### config.mk
export PLATFORM = ihp-sg13g2
export DESIGN_NAME = mem_arbiter
export DESIGN_NICKNAME = d
export VERILOG_FILES = /design/src/rtl/mem_arbiter.sv
export SDC_FILE = /design/constraint.sdc
export NUM_CORES = 1
export LEC_CHECK = 0
export BUFFER_PORTS_ARGS = -buffer_cell sg13g2_buf_2
export CAP_MARGIN = 20
export CELL_PAD_IN_SITES_DETAIL_PLACEMENT = 1
export CELL_PAD_IN_SITES_GLOBAL_PLACEMENT = 2
export CORE_AREA = 20 20 102 105
export DETAILED_ROUTE_END_ITERATION = 8
export DIE_AREA = 0 0 122 125
export PLACE_DENSITY_LB_ADDON = 0.1
export SLEW_MARGIN = 25
export SYNTH_ARGS = -nofsm -noshare
export SYNTH_HDL_FRONTEND = slang
export SYNTH_SLANG_ARGS = --single-unit
### constraint.sdc
create_clock -name clk -period 0.81 [get_ports clk]
set_input_delay 0.0405 -clock clk [delete_from_list [all_inputs] [get_ports clk]]
set_output_delay 0.0405 -clock clk [all_outputs]
set_load 0.1 [all_outputs]
### src/rtl/mem_arbiter.sv
// Two-port memory arbiter: round-robin sharing between a CPU and a host/loader,
// with a host-exclusive LOCKED mode and a one-cycle read-valid return pipeline.
module mem_arbiter #(
    parameter int unsigned WIDTH = 8
) (
    input  logic             clk,
    input  logic             reset,
    // CPU port
    input  logic             c_req,
    input  logic             c_we,
    input  logic [WIDTH-1:0] c_adr,
    input  logic [WIDTH-1:0] c_wdata,
    output logic             c_gnt,
    output logic             c_rvalid,
    output logic             cpu_stall,
    // host/loader port
    input  logic             h_req,
    input  logic             h_we,
    input  logic             h_lock,
    input  logic [WIDTH-1:0] h_adr,
    input  logic [WIDTH-1:0] h_wdata,
    output logic             h_gnt,
    output logic             h_rvalid,
    // memory side
    output logic             m_en,
    output logic             m_we,
    output logic [WIDTH-1:0] m_adr,
    output logic [WIDTH-1:0] m_wdata,
    input  logic [WIDTH-1:0] m_rdata,
    output logic [WIDTH-1:0] rdata
);

    typedef enum logic {
        ARB    = 1'b0,
        LOCKED = 1'b1
    } state_t;

    localparam logic OWNER_CPU  = 1'b0;
    localparam logic OWNER_HOST = 1'b1;

    state_t state_q;
    state_t state_d;
    logic   last_owner_q;
    logic   c_rv_q;
    logic   h_rv_q;

    // State register
    always_ff @(posedge clk or posedge reset) begin
        if (reset) begin
            state_q <= ARB;
        end else begin
            state_q <= state_d;
        end
    end

    // Next-state: lock is entered/left on the edge that samples h_lock
    always_comb begin
        state_d = state_q;
        case (state_q)
            ARB:     if (h_lock)  state_d = LOCKED;
            LOCKED:  if (!h_lock) state_d = ARB;
            default: state_d = ARB;
        endcase
    end

    // Grant decode; reset masks grants so every output shows its reset value at once
    always_comb begin
        c_gnt = 1'b0;
        h_gnt = 1'b0;
        if (!reset) begin
            case (state_q)
                ARB: begin
                    if (c_req && h_req) begin
                        c_gnt = (last_owner_q == OWNER_HOST);
                        h_gnt = (last_owner_q == OWNER_CPU);
                    end else begin
                        c_gnt = c_req;
                        h_gnt = h_req;
                    end
                end
                LOCKED: begin
                    h_gnt = h_req;
                end
                default: begin
                    c_gnt = 1'b0;
                    h_gnt = 1'b0;
                end
            endcase
        end
    end

    // Memory-side mux driven by whichever port holds the grant
    always_comb begin
        m_en    = c_gnt | h_gnt;
        m_we    = 1'b0;
        m_adr   = '0;
        m_wdata = '0;
        if (c_gnt) begin
            m_we    = c_we;
            m_adr   = c_adr;
            m_wdata = c_wdata;
        end else if (h_gnt) begin
            m_we    = h_we;
            m_adr   = h_adr;
            m_wdata = h_wdata;
        end
    end

    assign cpu_stall = c_req & ~c_gnt;
    assign rdata     = m_rdata;
    assign c_rvalid  = c_rv_q;
    assign h_rvalid  = h_rv_q;

    // Round-robin history and read-valid pipeline (cleared by reset, so pending reads are dropped)
    always_ff @(posedge clk or posedge reset) begin
        if (reset) begin
            last_owner_q <= OWNER_HOST;
            c_rv_q       <= 1'b0;
            h_rv_q       <= 1'b0;
        end else begin
            if (c_gnt) begin
                last_owner_q <= OWNER_CPU;
            end else if (h_gnt) begin
                last_owner_q <= OWNER_HOST;
            end
            c_rv_q <= c_gnt & ~c_we;
            h_rv_q <= h_gnt & ~h_we;
        end
    end

endmodule

==> summary.md, run 1 <==
| Metric | Value |
|---|---|
| Area leader, netlist | `a21o_1` |
| Fin Clk Skew | `0.386 ps` |
| Max frequency | `985 MHz` |
| Sw frac | `35.3%` |
| Commonest cells in the synthesized netlist | `inv_1, a21o_1, nor4_1` |
| Max-fanout violation count | `0` |
| CP most frequent cell | `buf_16` |
| Hold Path Cell Cnt | `2` |
| PD cells | `469 nW/um2` |
| Antenna-violating nets left | `0` |
| Hold Slack | `9.40 ps` |
| Area grow syn2layout | `170%` |
| Slew at the pin closest to its max-slew limit | `216 ps` |
| IO Count | `78` |
| Post-route clock period utilization | `125%` |
| Slowest CP cell | `dfrbpq_2` |
| Clock power share | `15.2%` |
| First-pass GRT wire length | `6.47 mm` |
| Seq pwr share | `23.2%` |
| Final Hold Viols | `0` |
| Cts bufs inserted | `3` |
| Die Y-Extent | `125 um` |
| FF+latch count, synth | `4` |
| Routed via count | `749` |
| DR WL/cell | `28.0 um` |
| Cell Area, Synth | `976 um2` |
| Filler-free cell count of the finished design | `154` |
| Clock buffer depth | `2` |
| Cell internal pwr | `800 uW` |
| DP HPWL | `3.77 mm` |
| Worst path buffer plus inverter count | `3` |
| Setup ws final | `-206 ps` |
| Wl on Metal2 | `2.53 mm` |
| Total GRT Usage | `3.95%` |
| Share of layout cells above drive strength 1 | `74.0%` |
| Switching pwr | `437 uW` |
| RSZ-0062 raised after global routing | `yes` |
| TAP cells | `0` |
| CP Cell Sequence | `nand2b_2 > buf_8 > buf_16 > nor4_2 > a21o_2 > buf_16` |
| Placed cell count | `143` |
| Metal4 Routed Length | `9 um` |
| R2R Path Start | `state_q` |
| Minimum clock period | `1020 ps` |
| Worst skew pair latency | `150 ps` |
| Critical path peak fanout | `7` |
| Number of antenna diodes | `0` |
| Drt first pass iters | `3` |
| Largest net degree at the start of global routing | `9` |
| Metal3 WL post-DR | `1.78 mm` |
| FF-to-FF path depth | `5` |
| Top-area cell type share of the netlist area | `23.4%` |
| Via count of the first global-routing pass | `869` |
| Worst Setup Start Kind | `flip-flop` |
| Peak supply drop | `2.52 mV` |
| Placer Congestion | `0.548` |
| CP Class | `flip-flop to primary output` |
| Starting density of the core | `15.1%` |
| CP top delay family | `buffers and inverters` |
| H-tree levels | `1` |
| CP arrival | `980 ps` |
| # setup viols final | `22` |
| Die Area | `15300 um2` |
| Net Count, Synth | `131` |
| Seq/Total Area, Yosys | `20.1%` |
| Num rows | `21` |
| Filler instances | `453` |
| Hold crit path type | `input port to flip-flop` |
| Leak | `266 nW` |
| Failing checks | `negative setup slack` |
| Root Buffer | `buf_4` |
| Hold EP | `h_rvalid` |
| Core area | `6480 um2` |
| Most frequent cell after synthesis | `inv_1` |
| RR Endpoint | `last_owner_q` |
| Die X | `122 um` |
| Clock Pin Slew Worst Setup and Hold Paths | `30 ps` |
| DRC | `0` |
| DRT iter0 DRCs | `13` |
| Yosys warning total | `1` |
| Final global-route overflow total | `0` |
| CP max stage delay | `180 ps` |
| Post-synth top flop | `dfrbpq_1` |
| TritonCTS clock tree | `built` |
| Slew HR | `91.4%` |
| Vias/cell | `4.86` |
| Initial antenna violation count | `0` |
| Cells after Synth | `84` |
| Syn avg cell area | `11.6 um2` |
| Maxcap violations | `0` |
| Total Nets Final | `203` |
| R2R Setup Slk | `-40 ps` |
| Max Slew Vio Count | `0` |
| Main area contributors after synthesis | `a21o_1, dfrbpq_1, nor4_1` |
| Status | `finished with violations` |
| Sink Count | `4` |
| Distinct cell type count after synthesis | `15` |
| Port-buffer cells | `61` |
| Routed wire length | `4.32 mm` |
| Comb power frac | `61.5%` |
| Critical Path End Type | `primary output` |
| Crit path required time | `770 ps` |
| Min-Delay Startpoint | `h_we` |
==> power groups by stage <==
stage          registers [mW]  logic, mW  clock network, mW
2_1_floorplan           0.296      0.413                  0
3_3_place_gp            0.286      0.717                  0
3_5_place_dp            0.286      0.722                  0
4_1_cts                 0.287      0.740              0.192
5_1_grt                 0.289      0.793              0.206
6_report                0.287      0.761              0.188
==> timing repair <==
item	CTS	global route
hold buffers	1	0
gates resized for setup	9	14
endpoints found under the hold margin	1	0
setup endpoints to repair	23	23
setup buffers	3	5
pin swaps	5	4
==> routing by layer <==
metal,vias to the layer above,part of all wire [%],global-route usage (%)
Metal1,419,-,-
Metal2,324,59,10.3
Metal3,6,41,5.93
Metal4,0,0.21,0.0304
Metal5,-,0,0
==> area by class of cell <==
type	count	area, um2	area share [%]
timing repair buffer	82	1620	61.5
inverter	20	109	4.12
clock buffer	3	43.5	1.65
multi-input combinational	45	664	25.2
sequential	4	200	7.56
==> logic make-up after synthesis <==
kind of cell	Yosys count	synth area share, %
flops	4	20.1
compound gates	20	25.8
buf+inv	35	26.4
simple gates	25	27.7
==> registers in the layout (all words and copies together) (netlist names) <==
signal and flops:
c_rvalid 1, last_owner_q 1, h_rvalid 1, state_q 1
==> cell usage in the layout, fill, tap and decap left out <==
cell	synthesis	routed
a21o_1	18	1
a21o_2	0	17
a21oi_2	1	2
and2_1	2	1
and2_2	0	1
buf_1	10	6
buf_16	0	22
buf_2	1	44
buf_4	3	8
buf_8	1	4
dfrbpq_1	4	2
dfrbpq_2	0	2
dlygate4sd3_1	0	1
inv_1	20	20
nand2b_2	1	2
nor2b_2	0	3
nor3_2	1	1
nor4_1	17	9
nor4_2	0	8
==> how the worst max path moves through the flow <==
| stage | start | to | slack [ps] | depth (start not counted) |
|---|---|---|---|---|
| finish | state_q | m_wdata[5] | -210 | 6 |
| global route | state_q | m_wdata[5] | -260 | 6 |
| CTS | state_q | m_wdata[3] | -210 | 6 |
| detailed placement | state_q | m_wdata[4] | -60 | 6 |
| global placement | state_q | c_gnt | -20 | 5 |
| floorplan | state_q | cpu_stall | -540 | 4 |
==> metrics by stage <==
| stage | TNS [ps] | setup WS [ps] | area [um2] | total power [mW] | utilization (%) |
|---|---|---|---|---|---|
| 6_report | -3300 | -206 | 2640 | 1.24 | 40.8 |
| 5_1_grt | -4590 | -260 | 2640 | 1.29 | 40.8 |
| 4_1_cts | -3460 | -211 | 2480 | 1.22 | 38.3 |
| 3_5_place_dp | -331 | -59.7 | 2360 | 1.01 | 36.4 |
| 3_3_place_gp | -79.0 | -15.7 | 2360 | 1.00 | 36.4 |
| 2_1_floorplan | -1640 | -545 | 1030 | 0.709 | - |
Note: power is estimated with default switching activity, not from simulation.
==> run 2: changes to the inputs <==
--- a/config.mk
+++ b/config.mk
@@ -9,9 +9,9 @@
 export CAP_MARGIN = 20
 export CELL_PAD_IN_SITES_DETAIL_PLACEMENT = 1
 export CELL_PAD_IN_SITES_GLOBAL_PLACEMENT = 2
-export CORE_AREA = 20 20 102 105
+export CORE_AREA = 20 20 90 120
 export DETAILED_ROUTE_END_ITERATION = 8
-export DIE_AREA = 0 0 122 125
+export DIE_AREA = 0 0 110 140
 export PLACE_DENSITY_LB_ADDON = 0.1
 export SLEW_MARGIN = 25
 export SYNTH_ARGS = -nofsm -noshare
==> run 2 against run 1 <==
The flow still finishes with violations (negative setup slack). Count of clock-buffer cells in the layout did not move. Power fell by 1.0%. Non-clock buffer count is 2 lower. Register-to-register slack worse by 70 ps. Cell count is 1.3% lower. Clock power is essentially flat. Worst hold slack better by 11 ps. Critical path type unchanged. Largest cell class unchanged. Largest power group unchanged. Highest routed layer unchanged.
==> summary.md, run 2 (synthesis gave the netlist of run 1 again) <==
| Metric | Value |
|---|---|
| Placed standard-cell area | `2340 um2 (was 2360 um2)` |
| Peak supply drop | `2.19 mV (was 2.52 mV)` |
| IO Count | `78 (unchanged)` |
| Placed cell count | `144 (was 143)` |
| Clock Pin Slew Worst Setup and Hold Paths | `30 ps (about the same)` |
| Maxcap violations | `0 (unchanged)` |
| Hold Slack | `20.6 ps (was 9.40 ps)` |
| R2R Path Start | `state_q (unchanged)` |
| Post-route cell area | `2630 um2 (was 2640 um2)` |
| Starting density of the core | `14.8% (was 15.1%)` |
| TAP cells | `0 (unchanged)` |
| Slew HR | `91.4% (about the same)` |
| Routed via count | `746 (was 749)` |
| PD cells | `466 nW/um2 (was 469 nW/um2)` |
| Drt first pass iters | `4 (was 3)` |
| Via count of the first global-routing pass | `881 (was 869)` |
| Setup ws final | `-164 ps (was -206 ps)` |
| Critical path peak fanout | `7 (unchanged)` |
| Hold EP | `h_rvalid (unchanged)` |
| CP arrival | `930 ps (was 980 ps)` |
| FF-to-FF path depth | `6 (was 5)` |
| Max frequency | `1030 MHz (was 985 MHz)` |
| Antenna-violating nets left | `0 (unchanged)` |
| CP top delay family | `simple AND/OR/NAND/NOR gates (was buffers and inverters)` |
| Hold Path Cell Cnt | `2 (unchanged)` |
| Num rows | `25 (was 21)` |
| Worst Setup Start Kind | `flip-flop (unchanged)` |
| RR Endpoint | `c_rvalid (was last_owner_q)` |
| Slowest CP cell | `dfrbpq_2 (unchanged)` |
| # setup viols final | `23 (was 22)` |
| Slew at the pin closest to its max-slew limit | `216 ps (about the same)` |
| Root Buffer | `buf_4 (unchanged)` |
| DRC | `0 (unchanged)` |
| Max-fanout violation count | `0 (unchanged)` |
| Total Nets Final | `201 (was 203)` |
| Post-layout util | `40.0% (was 40.8%)` |
| Routed wire length | `4.25 mm (was 4.32 mm)` |
| CP Class | `flip-flop to primary output (unchanged)` |
| Cts bufs inserted | `3 (unchanged)` |
| Die X | `110 um (was 122 um)` |
| Minimum clock period | `974 ps (was 1020 ps)` |
| Worst skew pair latency | `150 ps (about the same)` |
| Critical Path End Type | `primary output (unchanged)` |
| Die Y-Extent | `140 um (was 125 um)` |
| Area grow syn2layout | `169% (was 170%)` |
| Placer Congestion | `0.518 (was 0.548)` |
| Sink Count | `4 (unchanged)` |
| Status | `finished with violations (unchanged)` |
| Min-Delay Startpoint | `h_we (unchanged)` |
| Number of antenna diodes | `0 (unchanged)` |
| Post-route clock period utilization | `120% (was 125%)` |
| Core area | `6580 um2 (was 6480 um2)` |
| Final global-route overflow total | `0 (unchanged)` |
| Filler-free cell count of the finished design | `152 (was 154)` |
| CP Cell Sequence | `nand2b_2 > buf_4 > nor4_2 > a21o_2 > buf_16 (was nand2b_2 > buf_8 > buf_16 > nor4_2 > a21o_2 > buf_16)` |
| Fin Clk Skew | `1.75 ps (was 0.386 ps)` |
| Clock buffer depth | `2 (unchanged)` |
| Leak | `273 nW (was 266 nW)` |
| Final Hold Viols | `0 (unchanged)` |
| Setup TNS | `-3030 ps (was -3300 ps)` |
| RSZ-0062 raised after global routing | `yes (unchanged)` |
| Port-buffer cells | `61 (unchanged)` |
| Vias/cell | `4.91 (was 4.86)` |
| First-pass GRT wire length | `6.18 mm (was 6.47 mm)` |
| Hold crit path type | `input port to flip-flop (unchanged)` |
| Total GRT Usage | `3.74% (was 3.95%)` |
| Max Slew Vio Count | `0 (unchanged)` |
| Share of layout cells above drive strength 1 | `77.0% (was 74.0%)` |
| Commonest non-fill, non-tap cell in the layout | `buf_2 (unchanged)` |
| Commonest non-fill, non-tap cells in the layout | `buf_2, inv_1, buf_16, a21o_2, nor4_2 (was buf_2, buf_16, inv_1, a21o_2, nor4_1)` |
| Crit path required time | `770 ps (about the same)` |
| R2R Setup Slk | `-110 ps (was -40 ps)` |
| Failing checks | `negative setup slack (unchanged)` |
| DRT iter0 DRCs | `10 (was 13)` |
| Largest net degree at the start of global routing | `9 (unchanged)` |
| DR WL/cell | `28.0 um (about the same)` |
| Initial antenna violation count | `0 (unchanged)` |
| Pre-CTS worst setup slack | `-46.8 ps (was -59.7 ps)` |
| CP max stage delay | `180 ps (about the same)` |
| Power, Total | `1.22 mW (was 1.24 mW)` |
| Die Area | `15400 um2 (was 15300 um2)` |
| Worst path buffer plus inverter count | `2 (was 3)` |
| TritonCTS clock tree | `built (unchanged)` |
| H-tree levels | `1 (unchanged)` |
| DP HPWL | `3.70 mm (was 3.77 mm)` |
==> run 2: where the power goes <==
part,switching [mW],total [mW],internal (mW)
Combinational,0.379,0.753,0.373
Sequential,0.00394,0.285,0.281
Clock,0.0525,0.187,0.134
Total,0.436,1.22,0.789
==> run 2: what timing repair did <==
action,CTS,global route
setup buffers,2,3
resized for setup,2,24
setup endpoints to repair,23,24
pin swaps,2,4
hold endpoints to repair,1,0
hold buffers,1,0
==> run 2: worst max path at each step <==
stage                       startpoint  depth (start not counted)          to
final                          state_q                          5    m_adr[6]
after global routing           state_q                          5       c_gnt
after CTS                      state_q                          5  m_wdata[5]
after detailed placement       state_q                          5       c_gnt
after global placement    last_owner_q                          5       c_gnt
after floorplan                state_q                          4   cpu_stall
==> run 2: routing by layer <==
metal / GRT usage, % / wire length (um) / up-vias
Metal5: 0 / 0 / -
Metal1: - / - / 414
Metal3: 6.09 / 1860 / 2
Metal2: 9.27 / 2400 / 330
Metal4: 0.0314 / 1 / 0
==> run 2: area by class of cell <==
type                       instances  area [um2]
timing repair buffer              80        1570
inverter                          20         109
multi-input combinational         45         711
sequential                         4         198
clock buffer                       3        43.5
fill                             453        3950
==> run 3: changes to the inputs <==
--- a/config.mk
+++ b/config.mk
@@ -5,13 +5,14 @@
 export SDC_FILE = /design/constraint.sdc
 export NUM_CORES = 1
 export LEC_CHECK = 0
+export ABC_AREA = 1
 export BUFFER_PORTS_ARGS = -buffer_cell sg13g2_buf_2
 export CAP_MARGIN = 20
 export CELL_PAD_IN_SITES_DETAIL_PLACEMENT = 1
 export CELL_PAD_IN_SITES_GLOBAL_PLACEMENT = 2
-export CORE_AREA = 20 20 90 120
+export CORE_AREA = 20 20 89 119
 export DETAILED_ROUTE_END_ITERATION = 8
-export DIE_AREA = 0 0 110 140
+export DIE_AREA = 0 0 109 139
 export PLACE_DENSITY_LB_ADDON = 0.1
 export SLEW_MARGIN = 25
 export SYNTH_ARGS = -nofsm -noshare
==> run 3 against run 2 <==
The run still ends with negative setup slack unresolved. First-iteration DRC count increased to 3.1 times the previous value. Setup slack better by 36 ps. Maximum frequency grew 3.8%. Largest cell class unchanged.
==> summary.md, run 3 <==
| Metric | Value |
|---|---|
| Worst skew pair latency | `150 ps (about the same)` |
| Largest net degree at the start of global routing | `9 (unchanged)` |
| Commonest cells in the synthesized netlist | `nand3_1, nand2_1, buf_1 (was inv_1, a21o_1, nor4_1)` |
| Starting density of the core | `13.8% (was 14.8%)` |
| Syn avg cell area | `10.6 um2 (was 11.6 um2)` |
| Antenna-violating nets left | `0 (unchanged)` |
| CP Cell Sequence | `inv_2 > nand3b_1 > buf_4 > buf_8 > nand3_1 > nand2_2 > buf_16 (was nand2b_2 > buf_4 > nor4_2 > a21o_2 > buf_16)` |
| Share of layout cells above drive strength 1 | `66.5% (was 77.0%)` |
| Die Y-Extent | `139 um (was 140 um)` |
| Core area | `6490 um2 (was 6580 um2)` |
| CP Class | `flip-flop to primary output (unchanged)` |
| Fin Clk Skew | `1.50 ps (was 1.75 ps)` |
| Vias/cell | `4.87 (was 4.91)` |
| Top-area cell type share of the netlist area | `34.3% (was 23.4%)` |
| Clock Pin Slew Worst Setup and Hold Paths | `30 ps (about the same)` |
| Critical path peak fanout | `5 (was 7)` |
| Max frequency | `1070 MHz (was 1030 MHz)` |
| Crit path required time | `770 ps (about the same)` |
| Slowest CP cell | `dfrbpq_2 (unchanged)` |
| Final global-route overflow total | `0 (unchanged)` |
| First-pass GRT wire length | `6.60 mm (was 6.18 mm)` |
| Worst path buffer plus inverter count | `4 (was 2)` |
| Yosys warning total | `1 (unchanged)` |
| Root Buffer | `buf_4 (unchanged)` |
| TritonCTS clock tree | `built (unchanged)` |
| PD cells | `481 nW/um2 (was 466 nW/um2)` |
| Clock buffer depth | `2 (unchanged)` |
| Num rows | `25 (unchanged)` |
| IO Count | `78 (unchanged)` |
| Die X | `109 um (was 110 um)` |
| TAP cells | `0 (unchanged)` |
| Metal4 Routed Length | `0 um (was 1 um)` |
| Critical Path End Type | `primary output (unchanged)` |
| Cts bufs inserted | `3 (unchanged)` |
| Most frequent cell after synthesis | `nand3_1 (was inv_1)` |
| Via count of the first global-routing pass | `885 (was 881)` |
| Total Nets Final | `207 (was 201)` |
| Total GRT Usage | `4.06% (was 3.74%)` |
| DR WL/cell | `28.2 um (was 28.0 um)` |
| Metal3 WL post-DR | `2.02 mm (was 1.86 mm)` |
| Maxcap violations | `0 (unchanged)` |
| Commonest non-fill, non-tap cell in the layout | `buf_2 (unchanged)` |
| Routed wire length | `4.46 mm (was 4.25 mm)` |
| Placer Congestion | `0.572 (was 0.518)` |
| Cell Area, Synth | `898 um2 (was 976 um2)` |
| DRT iter0 DRCs | `31 (was 10)` |
| Peak supply drop | `3.94 mV (was 2.19 mV)` |
| Port-buffer cells | `61 (unchanged)` |
| # setup viols final | `21 (was 23)` |
| H-tree levels | `1 (unchanged)` |
| Max Used Layer | `Metal3 (was Metal4)` |
| Minimum clock period | `938 ps (was 974 ps)` |
| Failing checks | `negative setup slack (unchanged)` |
| Area grow syn2layout | `183% (was 169%)` |
| Final Hold Viols | `0 (unchanged)` |
| CP top delay family | `buffers and inverters (was simple AND/OR/NAND/NOR gates)` |
| Wl on Metal2 | `2.44 mm (was 2.40 mm)` |
| Hold crit path type | `input port to flip-flop (unchanged)` |
| Initial antenna violation count | `0 (unchanged)` |
| Slew HR | `91.3% (was 91.4%)` |
| Leak | `272 nW (was 273 nW)` |
| Routed via count | `770 (was 746)` |
| DRC | `0 (unchanged)` |
| Max-fanout violation count | `0 (unchanged)` |
| Net Count, Synth | `132 (was 131)` |
| Worst Setup Start Kind | `flip-flop (unchanged)` |
| Setup ws final | `-128 ps (was -164 ps)` |
| Main area contributors after synthesis | `nand3_1, dfrbpq_1, nand2_1 (was a21o_1, dfrbpq_1, nor4_1)` |
| RSZ-0062 raised after global routing | `yes (unchanged)` |
| Distinct cell type count after synthesis | `15 (unchanged)` |
| Post-layout util | `39.2% (was 40.0%)` |
| FF+latch count, synth | `4 (unchanged)` |
| Die Area | `15200 um2 (was 15400 um2)` |
| Sink Count | `4 (unchanged)` |
| CP max stage delay | `190 ps (was 180 ps)` |
| Drt first pass iters | `4 (unchanged)` |
| Area leader, netlist | `nand3_1 (was a21o_1)` |
| Power, Total | `1.22 mW (about the same)` |
| Post-route clock period utilization | `116% (was 120%)` |
| DP HPWL | `3.83 mm (was 3.70 mm)` |
| Cells after Synth | `85 (was 84)` |
| CP arrival | `900 ps (was 930 ps)` |
| Commonest non-fill, non-tap cells in the layout | `buf_2, nand3_1, nand2_2, buf_16 (was buf_2, inv_1, buf_16, a21o_2, nor4_2)` |
| Post-synth top flop | `dfrbpq_1 (unchanged)` |
| Status | `finished with violations (unchanged)` |
| Seq/Total Area, Yosys | `21.8% (was 20.1%)` |
| Slew at the pin closest to its max-slew limit | `218 ps (was 216 ps)` |
| Number of antenna diodes | `0 (unchanged)` |
| Max Slew Vio Count | `0 (unchanged)` |
-- run 3: changes by cell type after synthesis, moves of 2 or more --
cell and delta:
nand2_1 +19, nor2b_1 -2, nor2_1 +3, nand3_1 +34, nand2_2 +2, nor4_1 -17, buf_4 -2, buf_1 -2
and2_1 -2, a21o_1 -18, inv_1 -16, buf_2 +3
-- run 3: cell type report --
type	instances	area, um2
Clock buffer	3	43.5
Fill cell	465	3940
Inverter	5	41.7
Multi-Input combinational cell	62	610
Sequential cell	4	198
Timing Repair Buffer	84	1650
-- run 3: kinds of logic (layout without fill, tap and decap cells) --
| kind of cell | count (synthesis) | after routing | share of synthesized area, % |
|---|---|---|---|
| AND/OR/NAND/NOR | 61 | 61 | 58.8 |
| AO/OA/AOI/OAI | 1 | 1 | 1.01 |
| flip-flops | 4 | 4 | 21.8 |
| buffers and inverters | 19 | 92 | 18.4 |
-- run 3: worst register-to-register path, delay by kind of cell, from the launching register on --
family / cells / stage delay [ps]
buffers and inverters: 5 / 370
AND/OR/NAND/NOR: 3 / 160
flip-flops: 1 / 200
-- run 3: metal layers --
metal	vias up	track usage (%)
Metal1	424	-
Metal2	346	10.1
Metal3	0	6.55
Metal5	-	0
Metal4	0	0
-- run 3: power breakdown --
| part | internal, mW | switching, mW |
|---|---|---|
| clock | 0.134 | 0.0500 |
| combinational | 0.368 | 0.384 |
| sequential | 0.282 | 0.00568 |
-- run 3: what timing repair did --
item,in CTS,in global routing
hold buffers,1,0
hold endpoints to repair,1,0
resized for setup,8,1
setup endpoints to repair,21,24
pin swaps,7,3
setup buffers,8,3
-- run 3: final timing paths --
path	cells after the start	slack (ps)	from	end
max in group asynchronous	2	590	reset	state_q
hold reg to reg	3	390	last_owner_q	last_owner_q
min in group asynchronous	2	190	reset	c_rvalid
hold / removal	2	6	h_we	h_rvalid
setup / recovery	7	-130	last_owner_q	m_wdata[2]
setup reg to reg	8	-40	last_owner_q	h_rvalid
-- run 3: metrics by stage --
stage	instances	instance area, um2	hold WS, ps	setup TNS, ps	setup slack (ps)
global route	158	2540	10.8	-3690	-195
global placement	143	2350	81.4	-7.92	-5.12
floorplan	85	973	72.7	-522	-105
finish	158	2540	5.98	-2340	-128
CTS	155	2520	4.21	-2260	-130
detailed placement	143	2350	81.4	-173	-24.7
